This design was run with a modified .lib file in place of the original IHP SG13G2 PDK's. Gate delays, capacitances and power were changed (see the excerpt below), so these are not the results of the original IHP SG13G2. The PDK's .lef, .gds and wire RC files are unchanged.

[config.mk]
export PLATFORM = ihp-sg13g2
export DESIGN_NAME = ofs_plat_utils_ccip_req_credit_gate
export DESIGN_NICKNAME = d
export VERILOG_FILES = /design/src/rtl/ofs_plat_utils_ccip_credit_pkg.sv /design/src/rtl/ofs_plat_utils_ccip_credit_chan.sv /design/src/rtl/ofs_plat_utils_ccip_req_credit_gate.sv
export SDC_FILE = /design/constraint.sdc
export NUM_CORES = 1
export LEC_CHECK = 0
export ABC_AREA = 1
export BUFFER_PORTS_ARGS = -buffer_cell sg13g2_buf_2
export CAP_MARGIN = 20
export CORE_AREA = 25 25 88 91
export CTS_BUF_LIST = sg13g2_buf_4 sg13g2_buf_8
export DETAILED_ROUTE_END_ITERATION = 8
export DIE_AREA = 0 0 113 116
export LIB_FILES = /design/modified/sg13g2_stdcell_typ_1p20V_25C.lib
export PLACE_DENSITY = 0.64
export SYNTH_ARGS = -nofsm -noshare
export SYNTH_HDL_FRONTEND = slang
export SYNTH_SLANG_ARGS = --single-unit
[constraint.sdc]
create_clock -name clk -period 1.2 [get_ports clk]
set_clock_uncertainty 0.05 [all_clocks]
set_input_delay 0.24 -clock clk [delete_from_list [all_inputs] [get_ports clk]]
set_output_delay 0.24 -clock clk [all_outputs]
set_load 0.02 [all_outputs]
[src/rtl/ofs_plat_utils_ccip_credit_pkg.sv]
// Shared types for the CCI-P request credit gate: request channel views,
// per-channel throttle state and the c0 line-count helper.
package ofs_plat_utils_ccip_credit_pkg;

    typedef struct packed {
        logic       valid;
        logic [1:0] cl_len;
    } t_if_ccip_c0_Tx;

    typedef struct packed {
        logic       valid;
        logic [1:0] cl_len;
    } t_if_ccip_c1_Tx;

    typedef enum logic {
        CREDIT_THROTTLED = 1'b0,
        CREDIT_OPEN      = 1'b1
    } t_credit_state;

    // A c0 read returns cl_len+1 lines
    function automatic logic [2:0] c0_req_lines(input t_if_ccip_c0_Tx tx);
        return tx.valid ? (3'(tx.cl_len) + 3'd1) : 3'd0;
    endfunction

endpackage

[src/rtl/ofs_plat_utils_ccip_credit_chan.sv]
// One channel of the credit gate: projects occupancy from the outstanding
// counter plus requests the counter has not absorbed yet, and throttles.
//
// state            | meaning
// CREDIT_THROTTLED | almost-full asserted, waiting for projection <= LO
// CREDIT_OPEN      | requests allowed until projection exceeds HI
module ofs_plat_utils_ccip_credit_chan
    import ofs_plat_utils_ccip_credit_pkg::*;
#(
    parameter int RADIX    = 10,
    parameter int CAPACITY = 512,
    parameter int RESERVE  = 32,
    parameter int HYST     = 16,
    parameter int CNT_LAT  = 2
) (
    input  logic             clk,
    input  logic             reset,
    input  logic [2:0]       issue,
    input  logic [RADIX-1:0] cnt,
    output logic             almfull,
    output logic             err
);

    localparam int HI = CAPACITY - RESERVE;
    localparam int LO = HI - HYST;
    localparam int HD = (CNT_LAT > 1) ? CNT_LAT - 1 : 1;

    localparam logic [RADIX:0] HI_V  = (RADIX+1)'(HI);
    localparam logic [RADIX:0] LO_V  = (RADIX+1)'(LO);
    localparam logic [RADIX:0] CAP_V = (RADIX+1)'(CAPACITY);

    if (CAPACITY > 2**RADIX - 1) begin : g_bad_capacity
        $error("credit_chan: CAPACITY does not fit in the counter width");
    end
    if (RESERVE >= CAPACITY) begin : g_bad_reserve
        $error("credit_chan: reserve must be below capacity");
    end
    if (HYST > CAPACITY - RESERVE) begin : g_bad_hyst
        $error("credit_chan: hysteresis larger than the throttle threshold");
    end
    if (CNT_LAT < 1) begin : g_bad_lat
        $error("credit_chan: CNT_LAT must be at least 1");
    end

    t_credit_state    state_q, state_d;
    logic             err_q, err_d;
    logic [2:0]       hist_q [HD];
    logic [2:0]       hist_d [HD];
    logic [RADIX:0]   proj;

    // The window is this cycle's issue plus the CNT_LAT-1 previous ones;
    // anything older is already visible in cnt.
    always_comb begin
        proj = (RADIX+1)'(cnt) + (RADIX+1)'(issue);
        for (int i = 0; i < CNT_LAT - 1; i++) begin
            proj = proj + (RADIX+1)'(hist_q[i]);
        end

        hist_d[0] = issue;
        for (int i = 1; i < HD; i++) begin
            hist_d[i] = hist_q[i-1];
        end

        state_d = state_q;
        case (state_q)
            CREDIT_THROTTLED: if (proj <= LO_V) state_d = CREDIT_OPEN;
            CREDIT_OPEN:      if (proj > HI_V)  state_d = CREDIT_THROTTLED;
            default:          state_d = CREDIT_THROTTLED;
        endcase

        err_d = err_q | (proj > CAP_V);
    end

    always_ff @(posedge clk) begin
        if (reset) begin
            state_q <= CREDIT_THROTTLED;
            err_q   <= 1'b0;
            hist_q  <= '{default: '0};
        end else begin
            state_q <= state_d;
            err_q   <= err_d;
            hist_q  <= hist_d;
        end
    end

    assign almfull = (state_q == CREDIT_THROTTLED);
    assign err     = err_q;

endmodule

[src/rtl/ofs_plat_utils_ccip_req_credit_gate.sv]
// Per-channel almost-full back-pressure derived from the c0/c1 outstanding
// counters, with sticky capacity-violation flags.
module ofs_plat_utils_ccip_req_credit_gate
    import ofs_plat_utils_ccip_credit_pkg::*;
#(
    parameter int C0RX_DEPTH_RADIX = 10,
    parameter int C1RX_DEPTH_RADIX = 10,
    parameter int C0_CAPACITY      = 512,
    parameter int C1_CAPACITY      = 512,
    parameter int ALMFULL_SLACK    = 8,
    parameter int HYST             = 16,
    parameter int CNT_LAT          = 2
) (
    input  logic                        clk,
    input  logic                        reset,
    input  t_if_ccip_c0_Tx              c0Tx,
    input  t_if_ccip_c1_Tx              c1Tx,
    input  logic [C0RX_DEPTH_RADIX-1:0] c0_cnt,
    input  logic [C1RX_DEPTH_RADIX-1:0] c1_cnt,
    output logic                        c0TxAlmFull,
    output logic                        c1TxAlmFull,
    output logic                        c0_overflow_err,
    output logic                        c1_overflow_err
);

    // Reads can be up to 4 lines each, so c0 reserves 4 lines per slack request
    localparam int C0_RESERVE = 4 * ALMFULL_SLACK;
    localparam int C1_RESERVE = ALMFULL_SLACK;

    logic [2:0] c0_issue;
    logic [2:0] c1_issue;
    logic       unused_c1_len;

    // Multi-line writes still produce a single write response
    assign c0_issue      = c0_req_lines(c0Tx);
    assign c1_issue      = {2'b00, c1Tx.valid};
    assign unused_c1_len = ^c1Tx.cl_len;

    ofs_plat_utils_ccip_credit_chan #(
        .RADIX    (C0RX_DEPTH_RADIX),
        .CAPACITY (C0_CAPACITY),
        .RESERVE  (C0_RESERVE),
        .HYST     (HYST),
        .CNT_LAT  (CNT_LAT)
    ) u_c0 (
        .clk     (clk),
        .reset   (reset),
        .issue   (c0_issue),
        .cnt     (c0_cnt),
        .almfull (c0TxAlmFull),
        .err     (c0_overflow_err)
    );

    ofs_plat_utils_ccip_credit_chan #(
        .RADIX    (C1RX_DEPTH_RADIX),
        .CAPACITY (C1_CAPACITY),
        .RESERVE  (C1_RESERVE),
        .HYST     (HYST),
        .CNT_LAT  (CNT_LAT)
    ) u_c1 (
        .clk     (clk),
        .reset   (reset),
        .issue   (c1_issue),
        .cnt     (c1_cnt),
        .almfull (c1TxAlmFull),
        .err     (c1_overflow_err)
    );

endmodule

[ihp-sg13g2_excerpts/config.mk]
# Some lines of ihp-sg13g2/config.mk
# The design's config.mk overrides what is set with ?=.
export DONT_USE_CELLS += \
sg13g2_lgcp_1 \
sg13g2_sighold \
sg13g2_slgcp_1 \
sg13g2_dfrbp_2
export IO_PLACER_V ?= Metal2
export IO_PLACER_H ?= Metal3
export MIN_ROUTING_LAYER    ?= Metal2
export MAX_ROUTING_LAYER    ?= Metal5
[ihp-sg13g2_excerpts/tech.lef]
# Some lines of ihp-sg13g2/lef/sg13g2_tech.lef
LAYER Metal2
  TYPE ROUTING ;
  DIRECTION VERTICAL ;
  PITCH 0.48 ;
  WIDTH 0.20 ;
END Metal2
LAYER Metal3
  TYPE ROUTING ;
  DIRECTION HORIZONTAL ;
  PITCH 0.42 ;
  WIDTH 0.20 ;
END Metal3
LAYER Metal4
  TYPE ROUTING ;
  DIRECTION VERTICAL ;
  PITCH 0.48 ;
  WIDTH 0.20 ;
END Metal4
LAYER Metal5
  TYPE ROUTING ;
  DIRECTION HORIZONTAL ;
  PITCH 0.42 ;
  WIDTH 0.20 ;
END Metal5
# Some lines of ihp-sg13g2/lef/sg13g2_stdcell.lef
SITE CoreSite
  CLASS CORE ;
  SIZE 0.48 BY 3.78 ;
END CoreSite
[ihp-sg13g2_excerpts/setRC.tcl]
# Some lines of ihp-sg13g2/setRC.tcl
# kohm/um and pF/um, for estimates until the routed wires are extracted.
set_layer_rc -layer Metal2 -resistance 2.53519E-03 -capacitance 1.69121E-04
set_layer_rc -layer Metal3 -resistance 1.54329E-03 -capacitance 1.82832E-04
set_layer_rc -layer Metal4 -resistance 6.31424E-04 -capacitance 1.66454E-04
set_layer_rc -layer Metal5 -resistance 6.84051E-04 -capacitance 8.57431E-05
set_wire_rc -signal -resistance 2.07259E-03 -capacitance 1.73072E-04
set_wire_rc -clock -resistance 2.48603E-03 -capacitance 1.44812E-04
[ihp-sg13g2_excerpts/modified/cells.lib]
/* modified .lib (not the original values) */
/* Excerpt of the modified library that the flow read. It holds, for a selection of cell families,
   the type with the most instances after synthesis (run 1). It also covers part of the worst setup
   path after layout (run 1). Some of that path's arcs have their delay table, with only the index
   points near the path's slews and loads. The other tables are samples, cut to their first index
   points. Other cells, attributes and tables are omitted. */
/* /design/modified/sg13g2_stdcell_typ_1p20V_25C.lib (modified) */
library (sg13g2_stdcell_typ_1p20V_25C) {
  delay_model : table_lookup;
  capacitive_load_unit (1,pf);
  leakage_power_unit : "1pW";
  time_unit : "1ns";
  voltage_unit : "1V";
  input_threshold_pct_fall : 50;
  input_threshold_pct_rise : 50;
  nom_voltage : 1.2;
  output_threshold_pct_fall : 50;
  output_threshold_pct_rise : 50;
  slew_lower_threshold_pct_fall : 20;
  slew_lower_threshold_pct_rise : 20;
  slew_upper_threshold_pct_fall : 80;
  slew_upper_threshold_pct_rise : 80;
  power_lut_template (POWER_7x7ds1) {
    variable_1 : input_transition_time;
    variable_2 : total_output_net_capacitance;
  }
  lu_table_template (TIMING_DELAY_7x7ds1) {
    variable_1 : input_net_transition;
    variable_2 : total_output_net_capacitance;
  }
  power_lut_template (passive_POWER_7x1ds1) {
    variable_1 : input_transition_time;
  }
  cell (sg13g2_a21oi_1) {
    area : 9.072;
    cell_leakage_power : 157.978;
    pin (Y) {
      direction : "output";
      function : "!((A1*A2)+B1)";
      timing () {
        related_pin : "A1";
        timing_sense : negative_unate;
        timing_type : combinational;
        cell_rise (TIMING_DELAY_7x7ds1) {
          index_1 ("0.0186, 0.0966, 0.174");
          index_2 ("0.001, 0.0234");
          values ( \
            "0.0516012, 0.196573", \
            "0.0799126, 0.232278", \
            "0.0954103, 0.262297" \
          );
        }
      }
    }
    pin (A1) {
      direction : "input";
      capacitance : 0.00295364;
      rise_capacitance : 0.0029262;
      fall_capacitance : 0.00298108;
    }
    pin (A2) {
      direction : "input";
      capacitance : 0.0029885;
      rise_capacitance : 0.0030339;
      fall_capacitance : 0.0029431;
    }
    pin (B1) {
      direction : "input";
      capacitance : 0.00282072;
      rise_capacitance : 0.00288982;
      fall_capacitance : 0.00275163;
    }
  }
  cell (sg13g2_buf_16) {
    area : 45.36;
    pin (X) {
      direction : "output";
      function : "A";
      timing () {
        related_pin : "A";
        timing_sense : positive_unate;
        timing_type : combinational;
        cell_fall (TIMING_DELAY_7x7ds1) {
          index_1 ("0.0186, 0.0966");
          index_2 ("0.001, 0.3744, 0.624");
          values ( \
            "0.0738538, 0.151585, 0.193415", \
            "0.117184, 0.196429, 0.238156" \
          );
        }
      }
    }
    pin (A) {
      direction : "input";
      capacitance : 0.0182434;
      rise_capacitance : 0.0185493;
      fall_capacitance : 0.0179375;
    }
  }
  cell (sg13g2_dfrbpq_1) {
    area : 48.9888;
    cell_leakage_power : 954.665;
    pin (Q) {
      direction : "output";
      function : "IQ";
      timing () {
        related_pin : "CLK";
        timing_sense : non_unate;
        timing_type : rising_edge;
        cell_rise (TIMING_DELAY_7x7ds1) {
          index_1 ("0.0186, 0.0966, 0.174");
          index_2 ("0.001, 0.0234");
          values ( \
            "0.12036, 0.170598", \
            "0.14929, 0.199971", \
            "0.169055, 0.219643" \
          );
        }
      }
    }
    pin (CLK) {
      direction : "input";
      capacitance : 0.00307434;
      rise_capacitance : 0.00329598;
      fall_capacitance : 0.00281577;
      internal_power () {
        rise_power (passive_POWER_7x1ds1) {
          index_1 ("0.0186, 0.0966, 0.174");
          values ( \
            "0.00950025, 0.00916803, 0.00919073" \
          );
        }
      }
    }
    pin (D) {
      direction : "input";
      capacitance : 0.00157578;
      rise_capacitance : 0.00156458;
      fall_capacitance : 0.00158699;
    }
    pin (RESET_B) {
      direction : "input";
      capacitance : 0.00564619;
      rise_capacitance : 0.00565721;
      fall_capacitance : 0.005637;
    }
    ff (IQ,IQN) {
      clear : "RESET_B'";
      clocked_on : "CLK";
      next_state : "D";
    }
  }
  cell (sg13g2_inv_1) {
    area : 5.4432;
    cell_leakage_power : 119.076;
    pin (Y) {
      direction : "output";
      function : "!(A)";
      timing () {
        related_pin : "A";
        timing_sense : negative_unate;
        timing_type : combinational;
        cell_fall (TIMING_DELAY_7x7ds1) {
          index_1 ("0.0186, 0.0966");
          index_2 ("0.001, 0.0234");
          values ( \
            "0.0153105, 0.0555541", \
            "0.0305568, 0.0907445" \
          );
        }
      }
    }
    pin (A) {
      direction : "input";
      capacitance : 0.00358431;
      rise_capacitance : 0.003649;
      fall_capacitance : 0.00351964;
    }
  }
  cell (sg13g2_inv_4) {
    area : 10.8864;
    pin (Y) {
      direction : "output";
      function : "!(A)";
      timing () {
        related_pin : "A";
        timing_sense : negative_unate;
        timing_type : combinational;
        cell_rise (TIMING_DELAY_7x7ds1) {
          index_1 ("0.0186, 0.0966");
          index_2 ("0.001, 0.0936");
          values ( \
            "0.0128667, 0.0649954", \
            "0.0239208, 0.0976545" \
          );
        }
      }
    }
    pin (A) {
      direction : "input";
      capacitance : 0.0140264;
      rise_capacitance : 0.0142779;
      fall_capacitance : 0.0137747;
    }
  }
  cell (sg13g2_nand2_1) {
    area : 7.2576;
    cell_leakage_power : 99.1196;
    pin (Y) {
      direction : "output";
      function : "!(A*B)";
      timing () {
        related_pin : "A";
        timing_sense : negative_unate;
        timing_type : combinational;
        cell_rise (TIMING_DELAY_7x7ds1) {
          index_1 ("0.0186, 0.0966");
          index_2 ("0.001, 0.0234");
          values ( \
            "0.0218093, 0.0833859", \
            "0.0419574, 0.124332" \
          );
        }
      }
    }
    pin (A) {
      direction : "input";
      capacitance : 0.00363627;
      rise_capacitance : 0.00368883;
      fall_capacitance : 0.00358372;
    }
    pin (B) {
      direction : "input";
      capacitance : 0.00375243;
      rise_capacitance : 0.003901;
      fall_capacitance : 0.00360385;
    }
  }
  cell (sg13g2_nor2_1) {
    area : 7.2576;
    cell_leakage_power : 107.801;
    pin (Y) {
      direction : "output";
      function : "!(A+B)";
      internal_power () {
        related_pin : "B";
        rise_power (POWER_7x7ds1) {
          index_1 ("0.0186, 0.0966");
          index_2 ("0.001, 0.0234, 0.039");
          values ( \
            "0.00186792, 0.00221729, 0.00221939", \
            "0.00179816, 0.00200548, 0.00203518" \
          );
        }
      }
    }
    pin (A) {
      direction : "input";
      capacitance : 0.00273661;
      rise_capacitance : 0.00271096;
      fall_capacitance : 0.00276226;
    }
    pin (B) {
      direction : "input";
      capacitance : 0.00262715;
      rise_capacitance : 0.00269349;
      fall_capacitance : 0.00256081;
    }
  }
  cell (sg13g2_nor2_2) {
    area : 10.8864;
    pin (Y) {
      direction : "output";
      function : "!(A+B)";
      timing () {
        related_pin : "A";
        timing_sense : negative_unate;
        timing_type : combinational;
        cell_fall (TIMING_DELAY_7x7ds1) {
          index_1 ("0.0186, 0.0966, 0.174");
          index_2 ("0.001, 0.0234");
          values ( \
            "0.0165514, 0.0355718", \
            "0.0342229, 0.0643762", \
            "0.0441622, 0.0838516" \
          );
        }
      }
    }
    pin (A) {
      direction : "input";
      capacitance : 0.00522299;
      rise_capacitance : 0.00518184;
      fall_capacitance : 0.00526414;
    }
    pin (B) {
      direction : "input";
      capacitance : 0.00504389;
      rise_capacitance : 0.00517601;
      fall_capacitance : 0.00491176;
    }
  }
  cell (sg13g2_nor2b_2) {
    area : 12.7008;
    pin (Y) {
      direction : "output";
      function : "!(A+!B_N)";
      timing () {
        related_pin : "B_N";
        timing_sense : positive_unate;
        timing_type : combinational;
        cell_rise (TIMING_DELAY_7x7ds1) {
          index_1 ("0.0966, 0.174");
          index_2 ("0.001, 0.0468");
          values ( \
            "0.0816088, 0.176489", \
            "0.099281, 0.194716" \
          );
        }
      }
    }
    pin (A) {
      direction : "input";
      capacitance : 0.00510449;
      rise_capacitance : 0.00524518;
      fall_capacitance : 0.0049638;
    }
    pin (B_N) {
      direction : "input";
      capacitance : 0.00241242;
      rise_capacitance : 0.00245252;
      fall_capacitance : 0.00237233;
    }
  }
  cell (sg13g2_o21ai_1) {
    area : 9.072;
    cell_leakage_power : 203.89;
    pin (Y) {
      direction : "output";
      function : "!((A1+A2)*B1)";
      timing () {
        related_pin : "A1";
        timing_sense : negative_unate;
        timing_type : combinational;
        cell_rise (TIMING_DELAY_7x7ds1) {
          index_1 ("0.0186, 0.0966, 0.174");
          index_2 ("0.001, 0.0234");
          values ( \
            "0.0494627, 0.165484", \
            "0.0705577, 0.189464", \
            "0.0842742, 0.209986" \
          );
        }
      }
    }
    pin (A1) {
      direction : "input";
      capacitance : 0.00377614;
      rise_capacitance : 0.00387988;
      fall_capacitance : 0.00367239;
    }
    pin (A2) {
      direction : "input";
      capacitance : 0.00374147;
      rise_capacitance : 0.00395084;
      fall_capacitance : 0.0035321;
    }
    pin (B1) {
      direction : "input";
      capacitance : 0.00359479;
      rise_capacitance : 0.00369557;
      fall_capacitance : 0.003494;
    }
  }
  cell (sg13g2_tiehi) {
    area : 7.2576;
    cell_leakage_power : 132.391;
    pin (L_HI) {
      direction : "output";
      function : "1";
    }
  }
  cell (sg13g2_xnor2_1) {
    area : 14.5152;
    cell_leakage_power : 502.499;
    pin (Y) {
      direction : "output";
      function : "!(A^B)";
      timing () {
        related_pin : "A";
        timing_sense : non_unate;
        timing_type : combinational;
        cell_rise (TIMING_DELAY_7x7ds1) {
          index_1 ("0.0186, 0.0966, 0.174");
          index_2 ("0.001, 0.0234, 0.039");
          values ( \
            "0.0440608, 0.150996, 0.223841", \
            "0.0663696, 0.177052, 0.250192", \
            "0.0802282, 0.199557, 0.273329" \
          );
        }
      }
      internal_power () {
        related_pin : "B";
        rise_power (POWER_7x7ds1) {
          index_1 ("0.0186, 0.0966");
          index_2 ("0.001, 0.0234, 0.039");
          values ( \
            "0.00707965, 0.00705022, 0.00688961", \
            "0.00677955, 0.00691986, 0.00688576" \
          );
        }
      }
    }
    pin (A) {
      direction : "input";
      capacitance : 0.00562179;
      rise_capacitance : 0.00565498;
      fall_capacitance : 0.0055886;
    }
    pin (B) {
      direction : "input";
      capacitance : 0.00508831;
      rise_capacitance : 0.00510961;
      fall_capacitance : 0.00506701;
    }
  }
}
The following results are with the modified .lib, not the original.
# == The excerpt's cells in the synthesized netlist (run 1) ==
# synth_cells_by_type
lib_cell,n,total_area_um2
nor2_1,28,203.2
inv_1,21,114.3
nor2b_2,10,127.0
dfrbpq_1,8,391.9
xnor2_1,8,116.1
nor2_2,6,65.3
nand2_1,5,36.3
o21ai_1,4,36.3
a21oi_1,3,27.2
inv_4,1,10.9
tiehi,1,7.3
other types (12),49,515.3
all cells,144,1651.1

# == Cell delays on the worst setup path of the routed design (run 1) ==
# Extracted parasitics: loads include the wires, and delays are computed at the effective capacitance, not at the whole load.
# layout_path_start
path_type,input -> register
port_arrival_ns,0.2400
# layout_path_arcs
lib_cell,pins,edge_in_out,input_wire_delay_ns,in_slew_ns,load_cap_pF,arc_delay_ns,out_arrival_ns
buf_16,A to X,fall to fall,0.0004,0.0008,0.0374,0.0715,0.3119
inv_4,A to Y,fall to rise,0.0001,0.0258,0.0065,0.0171,0.3291
nor2_2,A to Y,rise to fall,0.0001,0.0120,0.0169,0.0278,0.3570
nor3_2,A to Y,fall to rise,0.0001,0.0237,0.0156,0.0956,0.4527
nor2b_1,A to Y,rise to fall,0.0002,0.0899,0.0044,0.0367,0.4896
o21ai_1,A1 to Y,fall to rise,0.0000,0.0237,0.0088,0.0912,0.5808
inv_1,A to Y,rise to fall,0.0001,0.0873,0.0119,0.0567,0.6376
nor2_2,A to Y,fall to rise,0.0000,0.0422,0.0068,0.0449,0.6826
nor2_2,A to Y,rise to fall,0.0000,0.0339,0.0114,0.0298,0.7124
nor2b_2,A to Y,fall to rise,0.0001,0.0211,0.0092,0.0391,0.7517
nor2b_2,A to Y,rise to fall,0.0001,0.0387,0.0058,0.0222,0.7739
nor2b_2,A to Y,fall to rise,0.0000,0.0186,0.0127,0.0459,0.8198
nor2b_2,A to Y,rise to fall,0.0001,0.0481,0.0191,0.0374,0.8573
nor4_2,C to Y,fall to rise,0.0002,0.0324,0.0143,0.1230,0.9804
nor2b_2,B_N to Y,rise to rise,0.0001,0.1221,0.0099,0.1059,1.0865
nor2_2,A to Y,rise to fall,0.0001,0.0442,0.0063,0.0277,1.1143
nor2_2,B to Y,fall to rise,0.0001,0.0178,0.0061,0.0324,1.1468
nor2b_2,A to Y,rise to fall,0.0001,0.0293,0.0062,0.0206,1.1674
nor2b_2,A to Y,fall to rise,0.0000,0.0190,0.0033,0.0263,1.1938
# layout_capture
t_arrival_ns,1.1939
t_required_ns,1.2579
slack_ns,0.0640

The following results are with the modified .lib, not the original.
==> results.toml, run 1 <==
[yosys]
synth_cell_types = 23
yosysTopAreaCell = "dfrbpq_1"
avgSynthCellArea_um2 = 11.5
synth_seq_cells = 8
yosys_warnings = 1
synthCells = 144
synth_ff_type = "dfrbpq_1"
seq_area_frac_synth = 0.237
synth_top_area_share = 0.237
mappedNetlistArea_um2 = 1650
synthTopCellsByArea = "dfrbpq_1, nor2_1, nor2b_2"

[die]
start_util = 0.412
core_area_um2 = 4010
die_h_um = 116
dieWidth_um = 113
rows = 17
tap_cells = 0
die_area_um2 = 13100
ioPinCount = 32

[global_routing]
grt_overflow_total = 0
grt_pass1_vias = 924
grt_max_degree = 9
gr-usage-all-layers = 0.0344
antenna_found_initial = 0
grt_pass1_wl_mm = 5.05

[timing]
period_share = 0.947
finalHoldViolCount = 0
fin_crit_ns = 1.14
report.final.slew_viol_count = 0
fanout_violations = 0
setup_violations = 0
tightestPinTransition_ns = 0.122
fmax_ghz = 0.880
rsz0062_at_grt = "yes"
postLayoutSetupSlackWorst_ns = 0.0640
maxSlewHeadroom = 0.951

[drt]
drt-initial-drc-count = 29
wl_metal3_mm = 1.35
wl_metal4_um = 46
dr.pass1.iters = 4
via_per_inst = 4.69
route.detailed.drc = 0
wl_per_cell_um = 17.2
wl_metal2_mm = 1.92
vias = 905
totalWireLength_mm = 3.32
ant_nets = 0

[power]
seq_power_share = 0.510
power_density_nw_per_um2 = 290
p_int_uw = 466
pwr-share-clk = 0.195
p_comb_frac = 0.295
switching_share = 0.268
leakage_uw = 0.259
switchingPower_uw = 171
peakVddDrop_mv = 2.69

[clock_network]
cts_tree = "built"
htree_levels = 1
cts_num_sinks = 8
clkLatencyLatePin_ns = 0.20
cts.reportedPaths.clkPinSlew_ns = 0.05
ctsHoldBuffers = 0
numCtsBuffers = 3
ctsLongestPathBuffers = 2
cts_root_buf = "buf_4"

[worst_setup_path]
endpoint_kind = "flop"
cp.required_ns = 1.26
path_class = "input port to flop"
start_kind = "input port"
crit_fanout = 5
arrival_ns = 1.19

[finish]
stdcell_area_um2 = 2200
layout_commonest_cell = "buf_2"
num-nets-final = 223
layout_common_cells = "buf_2, nor2_1, inv_1, nor2b_1, nor3_1"
antenna_cells = 0
syn_to_final_growth_pct = 33.0
drive_gt1_frac = 0.363

[placement]
place_congestion = 0.518
pre_cts_slack_ns = -0.136
dp_hpwl_mm = 2.73
dpl-instance-area_um2 = 2020
port-buffer-count = 29

[run_status]
status = "finished, final reports clean"

[job]
drv_cap = 0

[min_path]
hold_path.class = "input port to flop"
kinds of logic after synthesis:
family	count (synthesis)	synth area share
xor gates and xnor gates	11	0.0967
buffers and inverters	26	0.0934
DFF	8	0.237
other	1	0.00440
and+or+nand+nor	89	0.514
AOI/OAI and AO/OA	9	0.0538
sequential cells by signal, summed over array words and instances, names as in the netlist:
| signal | count |
|---|---|
| u_c0.hist_q | 3 |
| u_c0.err | 1 |
| u_c0.state_q | 1 |
| u_c1.err | 1 |
| u_c1.hist_q | 1 |
| u_c1.state_q | 1 |
Yosys cell counts, types with 2 or more instances:
| master | n |
|---|---|
| nand2_2 | 4 |
| nor2_2 | 6 |
| inv_1 | 21 |
| nor2_1 | 28 |
| o21ai_1 | 4 |
| nor3_1 | 14 |
| nor4_1 | 2 |
| inv_2 | 4 |
| xor2_1 | 3 |
| a21oi_1 | 3 |
| nor2b_1 | 13 |
| xnor2_1 | 8 |
| dfrbpq_1 | 8 |
| nand2_1 | 5 |
| nor3_2 | 4 |
| nor2b_2 | 10 |
final timing paths:
kind,from,end,slack (ns),cells past startpoint
max,c0Tx[0],u_c0.err$_SDFF_PP0_,0.06,19
min,c0Tx[2],u_c0.hist_q[0]$_SDFF_PP0_,0.16,3
max reg2reg,u_c1.hist_q[0]$_SDFF_PP0_,u_c1.err$_SDFF_PP0_,0.16,14
min reg2reg,u_c1.err$_SDFF_PP0_,u_c1.err$_SDFF_PP0_,0.20,2
what timing repair did:
item / in CTS / in global routing
hold endpoints to repair: 0 / 0
gates resized for setup: 0 / 14
setup buffers: 0 / 2
endpoints found under the setup margin: 0 / 2
routing by layer:
metal   part of all wire  global-route usage  vias up
Metal4             0.014                   0        0
Metal1                 -                   -      541
Metal3              0.41              0.0510        6
Metal5                 0                   0        -
Metal2              0.58              0.0907      358
through the flow:
| stage | util | power (uW) | hold slack (ns) | TNS (ns) | instances |
|---|---|---|---|---|---|
| after global routing | 0.548 | 676 | 0.156 | -0.0437 | 193 |
| after floorplan | - | 445 | 0.224 | 0 | 151 |
| after detailed placement | 0.505 | 503 | 0.187 | -0.271 | 188 |
| after global placement | 0.505 | 498 | 0.185 | -0.207 | 188 |
| after CTS | 0.515 | 628 | 0.150 | 0 | 191 |
| final | 0.548 | 638 | 0.157 | 0 | 193 |
critical path, stage by stage:
cell and delay [ns]:
buf_16 0.07, inv_4 0.02, nor2_2 0.03, nor3_2 0.10, nor2b_1 0.04, o21ai_1 0.09, inv_1 0.06, nor2_2 0.04
nor2_2 0.03, nor2b_2 0.04, nor2b_2 0.02, nor2b_2 0.05, nor2b_2 0.04, nor4_2 0.12, nor2b_2 0.11, nor2_2 0.03
nor2_2 0.03, nor2b_2 0.02, nor2b_2 0.03
power by group through the flow:
stage	Clock, uW	Combinational [uW]	Sequential, uW
2_1_floorplan	0	114	331
3_3_place_gp	0	169	329
3_5_place_dp	0	174	329
4_1_cts	129	174	325
5_1_grt	139	212	326
6_report	125	188	325
final cells by class:
cell class / count / area [um^2]
fill: 253 / 1810
timing repair buffer: 39 / 408
tie: 8 / 58.1
sequential: 8 / 392
clock buffer: 3 / 43.5
inverter: 26 / 163
multi-input combinational: 109 / 1130
Note: power is estimated with default switching activity, not from simulation.
==> inputs of run 2 (changes only) <==
CORE_AREA = 25 25 89 92   (was 25 25 88 91)
DIE_AREA = 0 0 114 117   (was 0 0 113 116)
PLACE_DENSITY = 0.75   (was 0.64)
SYNTH_HIERARCHICAL = 1   (was default)
The following results are with the modified .lib, not the original.
==> run 2 against run 1 <==
  * Via count rose by 21%
  * First-iteration DRC count rose by 86%
  * Routed wire length rose by 3.2%
  * Design area rose by 19%
==> results.toml, run 2 <==
[worst_setup_path]
crit_fanout = 5
start_kind = "input port"
endpoint_kind = "flop"
slowest_delay_ns = 0.12
cp.required_ns = 1.27
cpMostUsedCell = "nor2b_2"
reg2reg_slack_ns = 0.21
r2r_start = "u_c0/hist_q[1]$_SDFF_PP0_"
cpMaxStageDelayCell = "nor3_2"
r2r-end = "u_c0/err$_SDFF_PP0_"
arrival_ns = 1.19
crit_chain = "buf_8 > inv_4 > nor2_2 > nor3_2 > nor2_2 > o21ai_1 > nor2b_2 > nor2_1 > nor2b_2 > nor2b_2 > nor2b_2 > nor2b_2 > nor3_2 > inv_1 > nor3_2 > nor2_1 > nor2_2 > nor2b_1 > nor2_2"
path_class = "input port to flop"
reg2reg_depth = 15

[clock_network]
cts_num_sinks = 10
clkLatencyLatePin_ns = 0.20
ctsLongestPathBuffers = 2
htree_levels = 1
numCtsBuffers = 3
cts_tree = "built"
cts.reportedPaths.clkPinSlew_ns = 0.05
cts_root_buf = "buf_4"
ctsHoldBuffers = 0

[yosys]
synth_ff_type = "dfrbpq_1"
synth_comb_area_leader = "simple AND/OR/NAND/NOR gates"
synth_top_area_share = 0.231
ys_top_cells_by_count = "nor2_1, inv_1, nor2_2"
synthCells = 192
synth_seq_cells = 10
synthMuxAreaShare = 0
synthXorXnorAreaFrac = 0.0480
yosys_warnings = 5
mappedNetlistArea_um2 = 2120
synth_cell_types = 20
synth_most_common_cell = "nor2_1"
synthTopCellsByArea = "dfrbpq_1, nor2_1, nor2_2"
yosysTopAreaCell = "dfrbpq_1"
seq_area_frac_synth = 0.231
synth_simple_gate_area_frac = 0.561
synth_compound_area_frac = 0.0343
avgSynthCellArea_um2 = 11.0

[global_routing]
grt_max_degree = 7
antenna_found_initial = 0
grt_pass1_wl_mm = 5.79
metal3_usage = 0.0583
gr-usage-all-layers = 0.0376
grt_pass1_vias = 1101
grt_use_metal4 = 0
metal2_usage = 0.0953
grt_busiest_layer = "Metal2"
grt_overflow_total = 0

[drt]
vias = 1097
via_per_inst = 4.53
drt-initial-drc-count = 54
dr.pass1.iters = 4
wl_per_cell_um = 14.1
route.detailed.drc = 0
totalWireLength_mm = 3.42
ant_nets = 0

[power]
switching_share = 0.282
peakVddDrop_mv = 5.58
switchingPower_uw = 220
p_comb_frac = 0.306
p_int_uw = 561
leakage_uw = 0.204
seq_power_share = 0.519
pwr-share-clk = 0.175
power_density_nw_per_um2 = 299

[finish]
layout_commonest_cell = "nor2_1"
drive_gt1_frac = 0.372
fill_cells = 251
antenna_cells = 0
reg_top3 = "u_c0/hist_q: 3 flops, u_c1/hist_q: 3 flops"
num-nets-final = 272
layout_common_cells = "nor2_1, inv_1, buf_2, nor2_2, nor3_1"
syn_to_final_growth_pct = 23.5

[placement]
pre_cts_slack_ns = -0.152
dp_hpwl_mm = 3.02
place_congestion = 0.517
port-buffer-count = 29

[die]
rows = 17
ioPinCount = 32
dieWidth_um = 114
start_util = 0.520
die_h_um = 117
tap_cells = 0
die_area_um2 = 13300
core_area_um2 = 4070

[timing]
rsz0062_at_grt = "yes"
fin_crit_ns = 1.12
setup_violations = 0
fanout_violations = 0
tightestPinTransition_ns = 0.148
holdWs_ns = 0.134
setup_tns_ns = 0
report.final.slew_viol_count = 0
finalHoldViolCount = 0
period_share = 0.935
maxSlewHeadroom = 0.941
fmax_ghz = 0.891
postLayoutSetupSlackWorst_ns = 0.0781

[min_path]
holdPathStages = 2
hold-path-endpoint = "u_c1/hist_q[0]$_SDFF_PP0_"
hold_path.class = "input port to flop"
worstHoldStart = "c1Tx[2]"

[run_status]
status = "finished, final reports clean"

[job]
drv_cap = 0
## run 2: cells by family (layout without fill, tap and decap cells)
group / count (synthesis) / in the layout
and+or+nand+nor: 124 / 124
buffers and inverters: 40 / 77
DFF: 10 / 10
AOI/OAI and AO/OA: 8 / 8
xor gates and xnor gates: 7 / 7
other: 3 / 16
## run 2: worst max-delay path, delay by kind of cell
kind	cells	cell delay, ns
AOI/OAI and AO/OA	1	0.10
and+or+nand+nor	15	0.69
buffers and inverters	3	0.13
## run 2: worst max-delay path by stage
stage | startpoint | end | slack [ns]
floorplan | c0Tx[2] | u_c0/err$_SDFF_PP0_ | 0.05
global placement | c0Tx[0] | u_c0/err$_SDFF_PP0_ | -0.12
detailed placement | c0Tx[0] | u_c0/err$_SDFF_PP0_ | -0.15
CTS | c0Tx[0] | u_c0/err$_SDFF_PP0_ | 0.06
global route | c0Tx[1] | u_c0/err$_SDFF_PP0_ | -0.009
finish | c0Tx[0] | u_c0/err$_SDFF_PP0_ | 0.08
## run 2: metrics by stage
step	util	instances	power [uW]	cell area, um^2
after floorplan	-	205	579	2210
after global placement	0.617	239	637	2510
after detailed placement	0.617	239	641	2510
after CTS	0.627	242	781	2550
after global routing	0.642	242	842	2610
final	0.642	242	782	2610
## run 2: cell type report
cell class                 count  area (um^2)  share of cell area
multi-input combinational    139         1390               0.532
tie                           16          116              0.0444
timing repair buffer          34          328               0.126
clock buffer                   3         43.5              0.0167
sequential                    10          490               0.187
inverter                      40          245              0.0937
## run 2: power groups by stage
stage | clock network [uW] | logic, uW | registers, uW
after floorplan | 0 | 167 | 412
after global placement | 0 | 227 | 411
after detailed placement | 0 | 230 | 411
after CTS | 145 | 231 | 405
after global routing | 162 | 274 | 406
final | 137 | 239 | 405
## run 2: what timing repair did
item                                    4_1_cts  5_1_grt
endpoints found under the hold margin         0        0
endpoints found under the setup margin        0        2
setup buffers                                 0        0
gates resized for setup                       0       11
## run 2: metal layers
| metal | share of wire | wire length (um) |
|---|---|---|
| Metal2 | 0.56 | 1910 |
| Metal3 | 0.44 | 1500 |
| Metal4 | 0.0047 | 16 |
| Metal5 | 0 | 0 |
==> inputs of run 3 (changes only) <==
PLACE_DENSITY = 0.82   (was 0.75)
The following results are with the modified .lib, not the original.
==> run 3 against run 2 <==
  * The run now ends with setup timing unresolved
  * Sequential share of layout area down 0.52 points
  * Via count up 2.8%
  * Count of clock-buffer cells in the layout unchanged
  * Design area up 2.8%
  * Sequential power about the same
  * Die area unchanged
  * Setup slack worse by 0.082 ns
  * Highest routed layer unchanged
==> results.toml, run 3 (synthesized netlist as in run 2, its figures left out) <==
[worst_setup_path]
crit_fanout = 5
path_class = "input port to flop"
start_kind = "input port"
endpoint_kind = "flop"
arrival_ns = 1.27
cp.required_ns = 1.26

[timing]
postLayoutSetupSlackWorst_ns = -0.00351
report.final.slew_viol_count = 0
setup_violations = 1
fanout_violations = 0
maxSlewHeadroom = 0.944
fmax_ghz = 0.831
tightestPinTransition_ns = 0.141
rsz0062_at_grt = "yes"
setup_tns_ns = -0.00351
fin_crit_ns = 1.20
period_share = 1.00
finalHoldViolCount = 0

[global_routing]
gr-usage-all-layers = 0.0405
metal3_usage = 0.0600
antenna_found_initial = 0
grt_overflow_total = 0
grt_max_degree = 7
metal2_usage = 0.106
grt_pass1_wl_mm = 6.24
grt_busiest_layer = "Metal2"
grt_pass1_vias = 1153
grt_use_metal4 = 0

[clock_network]
clkLatencyLatePin_ns = 0.20
cts_num_sinks = 10
cts.reportedPaths.clkPinSlew_ns = 0.05
htree_levels = 1
numCtsBuffers = 3
ctsHoldBuffers = 0
cts_root_buf = "buf_4"
cts_tree = "built"
ctsLongestPathBuffers = 2

[finish]
multi_input_area_um2 = 1370
reg_top3 = "u_c0/hist_q: 3 flops, u_c1/hist_q: 3 flops"
syn_to_final_growth_pct = 27.0
layout_commonest_cell = "nor2_1"
antenna_cells = 0
fill_cells = 239
num-nets-final = 276
layout_common_cells = "nor2_1, inv_1, buf_2, nor2_2, nor3_1"
stdcell_area_um2 = 2690
fin_util = 0.660
drive_gt1_frac = 0.346
seq_area_um2 = 490

[drt]
ant_nets = 0
vias = 1128
totalWireLength_mm = 3.83
dr.pass1.iters = 4
route.detailed.drc = 0
wl_per_cell_um = 15.6
via_per_inst = 4.59
drt-initial-drc-count = 44

[power]
peakVddDrop_mv = 2.09
leakage_uw = 0.199
power_density_nw_per_um2 = 294

[die]
ioPinCount = 32
core_area_um2 = 4070
die_h_um = 117
die_area_um2 = 13300
dieWidth_um = 114
start_util = 0.520
rows = 17
tap_cells = 0

[run_status]
status = "complete, but fails checks"
violations = "setup timing"

[job]
drv_cap = 0

[placement]
port-buffer-count = 29
place_congestion = 0.527
dpl-instance-area_um2 = 2510
dp_hpwl_mm = 3.32

[min_path]
hold_path.class = "input port to flop"
[run 3: changes by cell type in the layout (fill, tap and decap cells not counted)]
cell	delta
buf_16	+2
nor3_2	-1
buf_2	-1
nor2_2	-3
inv_1	+1
inv_2	-1
buf_8	-1
nor2_1	+3
buf_1	+4
inv_4	-1
inv_8	+1
nor3_1	+1
[run 3: metrics by stage]
step,worst slack (ns),std cells,hold WS (ns),power (uW)
final,-0.00351,246,0.144,791
after global routing,-0.0653,246,0.138,843
after CTS,0.0359,242,0.139,781
after detailed placement,-0.171,239,0.224,643
after floorplan,0.0516,205,0.217,579
after global placement,-0.120,239,0.220,636
[run 3: metal layers]
metal / up-vias / wire length, um
Metal3: 18 / 1490
Metal2: 430 / 2290
Metal5: - / 0
Metal4: 0 / 53
Metal1: 680 / -
[run 3: cell type report]
cell class,count,share of cell area
Clock buffer,3,0.0162
Inverter,40,0.0931
Multi-Input combinational cell,139,0.511
Sequential cell,10,0.182
Tie cell,16,0.0432
Timing Repair Buffer,38,0.155
[run 3: power breakdown]
group,internal [uW],switching [uW],total (uW)
Clock,59.6,76.6,136
Combinational,106,143,249
Sequential,401,4.67,405
Total,567,224,791
[run 3: worst paths after layout]
kind,from,end,slack (ns),cells past startpoint
hold reg to reg,u_c1/err$_SDFF_PP0_,u_c1/err$_SDFF_PP0_,0.24,3
hold / removal,c1Tx[2],u_c1/hist_q[0]$_SDFF_PP0_,0.14,2
setup / recovery,c0Tx[0],u_c0/err$_SDFF_PP0_,-0.004,19
setup reg to reg,u_c0/hist_q[2]$_SDFF_PP0_,u_c0/err$_SDFF_PP0_,0.12,12
[run 3: worst max-delay path, stage by stage]
cell and delay (ns):
buf_16 0.07, inv_4 0.02, nor2_2 0.02, nor3_2 0.13, nor2_2 0.04, o21ai_1 0.11
nor2b_2 0.10, nor2_2 0.03, nor2b_2 0.04, nor2b_2 0.03, nor2b_2 0.05, nor2b_2 0.03
nor3_2 0.11, inv_1 0.05, nor3_2 0.09, nor2_2 0.04, nor2_2 0.03, nor2b_1 0.02
nor2_2 0.03
[run 3: timing repair]
| action | in CTS | in global routing |
|---|---|---|
| endpoints found under the setup margin | 0 | 2 |
| gates resized for setup | 0 | 10 |
| setup buffers | 0 | 4 |
